`src/rtl/adder_nbit_seq.sv`:
```
// Multi-cycle N-bit add/subtract unit, CHUNK bits per clock, LSB chunk first.
// Ports: clk, rst (sync, active-high), start, sub, a, b -> busy, done, sum[N:0].
module adder_nbit_seq #(
  parameter int N     = 10,
  parameter int CHUNK = 2
) (
  input  logic         clk,
  input  logic         rst,
  input  logic         start,
  input  logic         sub,
  input  logic [N-1:0] a,
  input  logic [N-1:0] b,
  output logic         busy,
  output logic         done,
  output logic [N:0]   sum
);

  localparam int STEPS = N / CHUNK;
  localparam int CW    = (STEPS > 1) ? $clog2(STEPS) : 1;

  typedef enum logic [1:0] {
    IDLE = 2'd0,
    CALC = 2'd1,
    DONE = 2'd2
  } state_t;

  state_t r_state;
  state_t w_next;

  logic [CW-1:0]  r_cnt;
  logic [N-1:0]   r_a;
  logic [N-1:0]   r_b;
  logic           r_sub;
  logic           r_c;
  logic [N:0]     r_sum;

  logic [CHUNK-1:0] w_bx;
  logic [CHUNK:0]   w_add;
  logic [N-1:0]     w_hi;
  logic [N-1:0]     w_lo_next;
  logic             w_last;

  // B is inverted for subtract; the initial carry of 1 completes two's complement.
  assign w_bx   = r_b[CHUNK-1:0] ^ {CHUNK{r_sub}};
  assign w_add  = {1'b0, r_a[CHUNK-1:0]}
                + {1'b0, w_bx}
                + {{CHUNK{1'b0}}, r_c};
  assign w_last = (r_cnt == CW'(STEPS - 1));

  // Result chunks enter at the top and shift down, so after STEPS
  // cycles the first (least-significant) chunk sits at bit 0.
  assign w_hi      = N'(w_add[CHUNK-1:0]) << (N - CHUNK);
  assign w_lo_next = (r_sum[N-1:0] >> CHUNK) | w_hi;

  always_ff @(posedge clk) begin
    if (rst) r_state <= IDLE;
    else     r_state <= w_next;
  end

  always_comb begin
    w_next = r_state;
    busy   = 1'b0;
    done   = 1'b0;
    unique case (r_state)
      IDLE: begin
        if (start) w_next = CALC;
      end
      CALC: begin
        busy = 1'b1;
        if (w_last) w_next = DONE;
      end
      DONE: begin
        done   = 1'b1;
        w_next = IDLE;
      end
      default: w_next = IDLE;
    endcase
  end

  always_ff @(posedge clk) begin
    if (rst) begin
      r_cnt <= '0;
      r_a   <= '0;
      r_b   <= '0;
      r_sub <= 1'b0;
      r_c   <= 1'b0;
      r_sum <= '0;
    end else begin
      unique case (r_state)
        IDLE: begin
          if (start) begin
            r_a   <= a;
            r_b   <= b;
            r_sub <= sub;
            r_c   <= sub;
            r_cnt <= '0;
          end
        end
        CALC: begin
          r_a          <= r_a >> CHUNK;
          r_b          <= r_b >> CHUNK;
          r_c          <= w_add[CHUNK];
          r_cnt        <= r_cnt + CW'(1);
          r_sum[N-1:0] <= w_lo_next;
          // For subtract, borrow is the inverse of the final carry.
          if (w_last) r_sum[N] <= w_add[CHUNK] ^ r_sub;
        end
        default: ;
      endcase
    end
  end

  assign sum = r_sum;

endmodule

```
`config.mk`:
```
export PLATFORM = ihp-sg13g2
export DESIGN_NAME = adder_nbit_seq
export DESIGN_NICKNAME = d
export VERILOG_FILES = /design/src/rtl/adder_nbit_seq.sv
export SDC_FILE = /design/constraint.sdc
export NUM_CORES = 1
export LEC_CHECK = 0
export ABC_CLOCK_PERIOD_IN_PS = 1500
export BUFFER_PORTS_ARGS = -buffer_cell sg13g2_buf_4
export CORE_MARGIN = 30
export CORE_UTILIZATION = 55
export CTS_BUF_LIST = sg13g2_buf_4 sg13g2_buf_8 sg13g2_buf_16
export CTS_CLUSTER_SIZE = 4
export DETAILED_ROUTE_END_ITERATION = 8
export GPL_TIMING_DRIVEN = 0
export HOLD_SLACK_MARGIN = 0.12
export PLACE_DENSITY = 0.85
export SYNTH_ARGS = -nofsm -noshare
export SYNTH_HDL_FRONTEND = slang
export SYNTH_SLANG_ARGS = --single-unit
```
`constraint.sdc`:
```
create_clock -name clk -period 1.5 [get_ports clk]
set_input_delay 0.45 -clock clk [delete_from_list [all_inputs] [get_ports clk]]
set_output_delay 0.45 -clock clk [all_outputs]
set_load 0.01 [all_outputs]
```
==> impl_metrics.tcl, run 1 <==
set metrics [dict create \
    required_ps 1050 \
    syn2layout_area_growth_pct 30.0 \
    worstSetupEndpointType "output pin" \
    period_minus_slack_ps 1400 \
    port_buffers 35 \
    antenna_found_initial 0 \
    fp.dieW_um 140 \
    grt_pass1_wl_um 11900 \
    wl_per_cell_um 23.9 \
    cts-root-buf "buf_4" \
    seq_area_frac_synth_pct 52.4 \
    grt_max_degree 9 \
    wl_um 7580 \
    cts_tree "built" \
    cts_max_level 3 \
    numClockSinks 38 \
    routabilityCongestion 0.510 \
    placed_cells 303 \
    ys.flop_type "dfrbpq_1" \
    power.total_uw 2170 \
    via_per_inst 5.66 \
    worstSetupStartpointType "register" \
    worst_pin_slew_ps 279 \
    layout_common_cells "buf_4 (46), tiehi (38), dfrbpq_1 (37)" \
    dpl_cell_area_um2 4430 \
    drt_iter0_drc 107 \
    fin_area_um2 4620 \
    dieArea_um2 19700 \
    ys_ff_latch 38 \
    rsz0062_at_grt "false" \
    netlist_area_um2 3550 \
    power_density_nw_per_um2 469 \
    peakVddDrop_mv 3.05 \
    route.vias.total 1793 \
    clk_latency_ps 230 \
    io_pins 37 \
    timing.fmax_mhz 712 \
    ys_types 24 \
    hold_viol 0 \
    yosysWarnings 1 \
    period_share_pct 93.6 \
    critPathArrivalTime_ps 950 \
    drv_fanout 0 \
    gr-total-overflow 0 \
    finalSetupTns_ps 0 \
    ant_nets 0 \
    initial_utilization_pct 56.2 \
    grt_pass1_vias 1835 \
    drc 0 \
    layout_commonest_cell "buf_4" \
    synth_top_area_cell "dfrbpq_1" \
    grtUsageTotal_pct 5.48 \
    clock_skew_ps 4.80 \
    synthTopCellsByArea "dfrbpq_1 (52%), o21ai_1 (7.9%), a21oi_1 (6.1%), nor2_1 (4.9%), nand2_1 (4.5%)" \
    cp_max_fo 8 \
    fin_cells 317 \
    place_hpwl_um 5950 \
    drv_slew 0 \
    slew_headroom_pct 88.9 \
    status "completed" \
    fp.coreArea_um2 6330 \
    cts_made_buffers 9 \
    drive_above_1_share_pct 18.9 \
    hold_class "register to register" \
    die_y_um 140 \
    path_class "register to output pin" \
    layout.nets 341 \
    rows 21 \
    synthCells 217 \
    avgSynthCellArea_um2 16.4 \
    antenna_cells 0 \
    synth_top_area_share_pct 52.4 \
    nWellTaps 0 \
    firstDrtPassIters 4 \
    clockBufferDepth 2 \
    p_leak_uw 0.136 \
    clk_pin_slew_ps 40 \
    maxCapViolations 0 \
    final-setup-viol-count 0 \
]
## flip-flops by register name (all words and copies together), names as in the netlist
name / cells
sum: 11
r_a: 10
r_b: 10
r_cnt: 3
r_state: 2
r_c: 1
r_sub: 1
## power breakdown
part / internal (uW) / switching, uW / total [uW]
clock: 224 / 235 / 458
combinational: 116 / 127 / 243
sequential: 1440 / 29.4 / 1470
total: 1780 / 391 / 2170
## synth_stat cells, types with 2 or more instances
| master | instances |
|---|---|
| nand2b_1 | 3 |
| a22oi_1 | 10 |
| dfrbpq_1 | 38 |
| nor2_1 | 24 |
| a21oi_1 | 24 |
| nand3_1 | 3 |
| or3_1 | 11 |
| and2_1 | 5 |
| buf_1 | 8 |
| a221oi_1 | 6 |
| o21ai_1 | 31 |
| xor2_1 | 2 |
| nand2_1 | 22 |
| inv_1 | 10 |
| nor3_1 | 3 |
| buf_2 | 5 |
| xnor2_1 | 5 |
## metrics by stage
stage               hold WS [ps]  utilization, %  setup slack [ps]
floorplan                    283               -               456
global placement             289            68.4               255
detailed placement           300            70.1              84.8
CTS                          312            72.6              5.95
global route                 325            73.0              17.2
finish                       308            73.0              95.3
## worst max-delay path: stages (launching register included)
cell      delay [ps]
dfrbpq_1         200
buf_8             80
buf_2            120
nand2_2           70
inv_1             60
buf_2            100
buf_4             90
## cells by family after synthesis
group                     synth area share (%)
AOI/OAI and AO/OA                         20.0
and+or+nand+nor                           17.4
DFF                                       52.4
buffers and inverters                     6.69
xor gates and xnor gates                  2.86
muxes                                    0.511
other                                    0.204
## area by class of cell
type                            instances  area, um2
Multi-Input combinational cell        152       1450
Buffer                                 15        174
Inverter                               11       65.3
Sequential cell                        38       1860
Timing Repair Buffer                   52        648
Tie cell                               38        276
Fill cell                             294       1710
Clock inverter                          2       10.9
Clock buffer                            9        131
## per-layer routing
| layer | GRT usage [%] | routed length (um) | vias to the layer above |
|---|---|---|---|
| Metal1 | - | - | 941 |
| Metal2 | 14.1 | 4020 | 793 |
| Metal3 | 8.35 | 3200 | 59 |
| Metal4 | 0.116 | 362 | 0 |
| Metal5 | 0 | 0 | - |
## what timing repair did
| item | in CTS | in global routing |
|---|---|---|
| endpoints found under the setup margin | 2 | 2 |
| gates resized for setup | 5 | 3 |
| gates cloned | 0 | 0 |
| hold buffers | 0 | 0 |
| setup buffers | 1 | 2 |
| pin swaps | 0 | 1 |
## path summary, 6_finish.rpt
check                     startpoint                 endpoint  cells after the start  slack [ps]
max          r_state[0]$_SDFFE_PP0P_                     busy                      6         100
min              sum[0]$_SDFFE_PP0P_      sum[0]$_SDFFE_PP0P_                      2         310
max reg2reg  r_state[0]$_SDFFE_PP0P_  r_state[0]$_SDFFE_PP0P_                      8         250
min reg2reg      sum[0]$_SDFFE_PP0P_      sum[0]$_SDFFE_PP0P_                      2         310
(Power assumes the default switching activity.)
==> run 2: changes to the inputs <==
Settings changed: ABC_CLOCK_PERIOD_IN_PS 1500 to 1130, CORE_UTILIZATION 55 to 50, PLACE_DENSITY 0.85 to 0.82, REMOVE_ABC_BUFFERS set to 1.
Clock period 1.5 ns to 1.13 ns, I/O delays scaled along.
==> impl_metrics.tcl, run 2 (same netlist as run 1, synthesis figures left out) <==
set metrics [dict create \
    antenna_cells 0 \
    max_stage_delay_ps 210 \
    drv_fanout 0 \
    layout_common_cells "buf_4 (47), tiehi (38), dfrbpq_1 (36)" \
    hold_buffers 0 \
    worstSetupEndpointType "register" \
    ant_nets 0 \
    clock_skew_ps 5.91 \
    via_per_inst 5.65 \
    worstSetupStartpointType "register" \
    fin_cells 320 \
    drc 0 \
    hold_viol 0 \
    placed_cells 298 \
    grt_use_metal2_pct 14.0 \
    io_pins 37 \
    clk_pin_slew_ps 40 \
    power_density_nw_per_um2 617 \
    top_usage_layer "Metal2" \
    port_buffers 36 \
    hold_ws_ps 260 \
    min-delay-start "rst" \
    syn2layout_area_growth_pct 31.2 \
    slowest_stage "dfrbpq_2" \
    maxCapViolations 0 \
    status "completed" \
    power_frac_clock_pct 20.9 \
    cts_tree "built" \
    initial_utilization_pct 50.9 \
    power_switching_uw 513 \
    rr_worst_depth 8 \
    gr-total-overflow 0 \
    power_frac_seq_pct 67.7 \
    p_leak_uw 0.174 \
    final-setup-viol-count 0 \
    hold_class "input port to register" \
    r2r_start "r_state[0]$_SDFFE_PP0P_" \
    die_y_um 144 \
    slew_headroom_pct 89.6 \
    routabilityCongestion 0.482 \
    metal3_usage_pct 6.84 \
    p_int_uw 2360 \
    cp_common_cell "buf_2" \
    cts_max_level 3 \
    worst_pin_slew_ps 261 \
    layout_commonest_cell "buf_4" \
    cts-root-buf "buf_4" \
    min_path_cells 2 \
    period_share_pct 98.3 \
    path_class "register to register" \
    grt_pass1_wl_um 12000 \
    timing.fmax_mhz 900 \
    numClockSinks 38 \
    firstDrtPassIters 4 \
    critPathArrivalTime_ps 1210 \
    drive_above_1_share_pct 20.6 \
    grt_pass1_vias 1884 \
    clockBufferDepth 2 \
    dieArea_um2 20800 \
    layout.nets 344 \
    drv_slew 0 \
    wl_per_cell_um 23.6 \
    grtUsageTotal_pct 5.00 \
    required_ps 1230 \
    wl_um 7540 \
    cp_max_fo 8 \
    drt_iter0_drc 84 \
    rows 22 \
    clk_latency_ps 220 \
    largest_reg_flops 11 \
    fin_area_um2 4660 \
    critical_path.cell_chain "buf_8 > buf_1 > inv_1 > buf_2 > a21oi_2 > buf_2 > o21ai_1 > a21oi_1" \
    cts_made_buffers 9 \
    pwr-share-comb_pct 11.4 \
    dpl_cell_area_um2 4340 \
    route.vias.total 1807 \
    period_minus_slack_ps 1110 \
    cp-startpoint "r_state[0]$_SDFFE_PP0P_" \
    p_sw_share_pct 17.8 \
    antenna_found_initial 0 \
    postLayoutCoreUtil_pct 66.7 \
    place_hpwl_um 5670 \
    nWellTaps 0 \
    power.total_uw 2880 \
    use_metal4_pct 0 \
    fp.dieW_um 144 \
    grt_max_degree 9 \
    peakVddDrop_mv 3.59 \
    fp.coreArea_um2 6990 \
]
[run 2: power by group through the flow]
stage / combinational (uW) / sequential (uW) / clock, uW
6_report: 328 / 1950 / 600
3_5_place_dp: 294 / 1970 / 0
3_3_place_gp: 258 / 1970 / 0
4_1_cts: 321 / 1950 / 612
2_1_floorplan: 157 / 1970 / 0
5_1_grt: 359 / 1950 / 667
[run 2: layout make-up]
type / count / area (um2)
tie: 38 / 276
multi-input combinational: 152 / 1450
timing repair buffer: 70 / 847
sequential: 38 / 1870
clock buffer: 9 / 131
fill: 350 / 2320
inverter: 11 / 78.0
clock inverter: 2 / 10.9
[run 2: routing by layer]
metal,vias to the layer above,routed length (um),part of all wire (%)
Metal5,-,0,0
Metal2,816,4480,59
Metal1,948,-,-
Metal3,43,2860,38
Metal4,0,199,2.6
[run 2: metrics by stage]
step | setup WS (ps) | TNS (ps)
2_1_floorplan | -216 | -1950
3_3_place_gp | -703 | -14980
3_5_place_dp | -481 | -10990
4_1_cts | -93.1 | -150
5_1_grt | -4.74 | -6.68
6_report | 19.4 | 0
[run 2: critical path, delay by kind of cell (launching register included)]
| kind | cells | cell delay, ps |
|---|---|---|
| compound gates | 3 | 250 |
| buf+inv | 5 | 530 |
| flops | 1 | 210 |
[run 2: path summary, 6_finish.rpt]
path | endpoint | slack [ps]
min reg2reg | r_b[5]$_SDFFE_PP0P_ | 310
min | r_b[5]$_SDFFE_PP0P_ | 260
max reg2reg | r_a[6]$_SDFFE_PP0P_ | 20
max | r_a[6]$_SDFFE_PP0P_ | 20
[run 2: what timing repair did]
item                       CTS  global route
setup endpoints to repair   38            25
resized for setup           25             9
pin swaps                    0             1
setup buffers               15             3
==> run 3: changes to the inputs <==
Settings changed: CORE_ASPECT_RATIO set to 0.75, GPL_TIMING_DRIVEN 0 to unset.
==> impl_metrics.tcl, run 3 (same netlist as run 1, synthesis figures left out) <==
set metrics [dict create \
    fp.coreArea_um2 6960 \
    clk_latency_ps 230 \
    drv_fanout 0 \
    cp_max_fo 6 \
    power_frac_clock_pct 21.0 \
    numClockSinks 38 \
    final-setup-viol-count 0 \
    layout_common_cells "buf_4 (46), tiehi (38), dfrbpq_1 (36)" \
    regArea_um2 1870 \
    drc 0 \
    hold_buffers 0 \
    clock_skew_ps 4.26 \
    drive_above_1_share_pct 17.9 \
    clockBufferDepth 2 \
    multi_input_area_um2 1450 \
    critPathTopFamily "compound AO/OA/AOI/OAI gates" \
    port_buffers 36 \
    fill_cells 349 \
    via_per_inst 5.46 \
    maxCapViolations 0 \
    p_sw_share_pct 17.7 \
    power_switching_uw 507 \
    grt_pass1_vias 1798 \
    slew_headroom_pct 90.4 \
    worstSetupStartpointType "register" \
    status "completed" \
    rsz0062_at_grt "false" \
    max_stage_delay_ps 260 \
    cts_max_level 3 \
    power_frac_seq_pct 68.3 \
    power.total_uw 2860 \
    place_ws_ps -58.2 \
    final.setup.worst_slack_ps 76.7 \
    grt_pass1_wl_um 11000 \
    cts_tree "built" \
    layout.nets 336 \
    route.vias.total 1705 \
    initial_utilization_pct 51.0 \
    clk_pin_slew_ps 40 \
    p_int_uw 2350 \
    largest_reg_flops 11 \
    wl_per_cell_um 23.0 \
    slowest_stage "dfrbpq_1" \
    drt_iter0_drc 133 \
    path_class "register to register" \
    power_density_nw_per_um2 630 \
    finalSetupTns_ps 0 \
    worst-path-buf-inv 0 \
    grtUsageTotal_pct 4.82 \
    wl_um 7180 \
    die_y_um 133 \
    postLayoutCoreUtil_pct 65.2 \
    period_share_pct 93.2 \
    firstDrtPassIters 4 \
    io_pins 37 \
    nWellTaps 0 \
    cts_made_buffers 9 \
    syn2layout_area_growth_pct 27.7 \
    worst_pin_slew_ps 240 \
    grt_max_degree 9 \
    pwr-share-comb_pct 10.7 \
    hold_class "input port to register" \
    dieArea_um2 20900 \
    rows 19 \
    layout_commonest_cell "buf_4" \
    worstSetupEndpointType "register" \
    p_leak_uw 0.178 \
    critical_path.cell_chain "mux2_1 > a221oi_1 > xor2_1 > a21oi_1" \
    antenna_found_initial 0 \
    hold_viol 0 \
    critPathArrivalTime_ps 1160 \
    period_minus_slack_ps 1050 \
    routabilityCongestion 0.504 \
    cts-root-buf "buf_4" \
    required_ps 1230 \
    fp.dieW_um 157 \
    gr-total-overflow 0 \
    antenna_cells 0 \
    drv_slew 0 \
    peakVddDrop_mv 3.95 \
    place_hpwl_um 5740 \
    timing.fmax_mhz 949 \
    ant_nets 0 \
    hold_ws_ps 267 \
]
run 3: changes by cell type in the layout (fill, tap and decap cells not counted), sizes merged:
cell / before / now
buf: 79 / 71
run 3: routing by layer:
layer	global-route usage, %	vias up	wire [um]
Metal1	-	933	-
Metal2	12.1	750	4010
Metal3	7.61	22	3050
Metal4	0	0	115
Metal5	0	-	0
run 3: final cells by class:
cell class / instances / area share [%]
flip-flops and latches: 38 / 41.1
tie cells: 38 / 6.08
repair buffers: 62 / 16.3
inverters: 11 / 1.48
clock buffers: 9 / 2.88
multi-input cells: 152 / 31.9
clock inverters: 2 / 0.240
run 3: path summary, 6_finish.rpt:
path / startpoint / endpoint / slack (ps) / cells past startpoint
worst max-delay path: r_b[1]$_SDFFE_PP0P_ / sum[10]$_SDFFE_PP0P_ / 80 / 4
worst min register to register: sum[0]$_SDFFE_PP0P_ / sum[0]$_SDFFE_PP0P_ / 300 / 2
worst max register to register: r_b[1]$_SDFFE_PP0P_ / sum[10]$_SDFFE_PP0P_ / 80 / 4
worst min-delay path: rst / sum[2]$_SDFFE_PP0P_ / 270 / 2
run 3: what timing repair did:
item	4_1_cts	5_1_grt
setup endpoints to repair	1	2
setup buffers	0	2
resized for setup	2	3
run 3: through the flow:
step | cell area [um2] | cells
finish | 4540 | 312
global placement | 4370 | 299
detailed placement | 4370 | 299
global route | 4540 | 312
floorplan | 3650 | 239
CTS | 4520 | 310
run 3: power groups by stage:
stage	combinational (uW)	clock (uW)	sequential [uW]
after floorplan	157	0	1970
after global placement	291	0	1970
after detailed placement	300	0	1970
after CTS	302	614	1950
after global routing	340	660	1960
final	306	601	1950
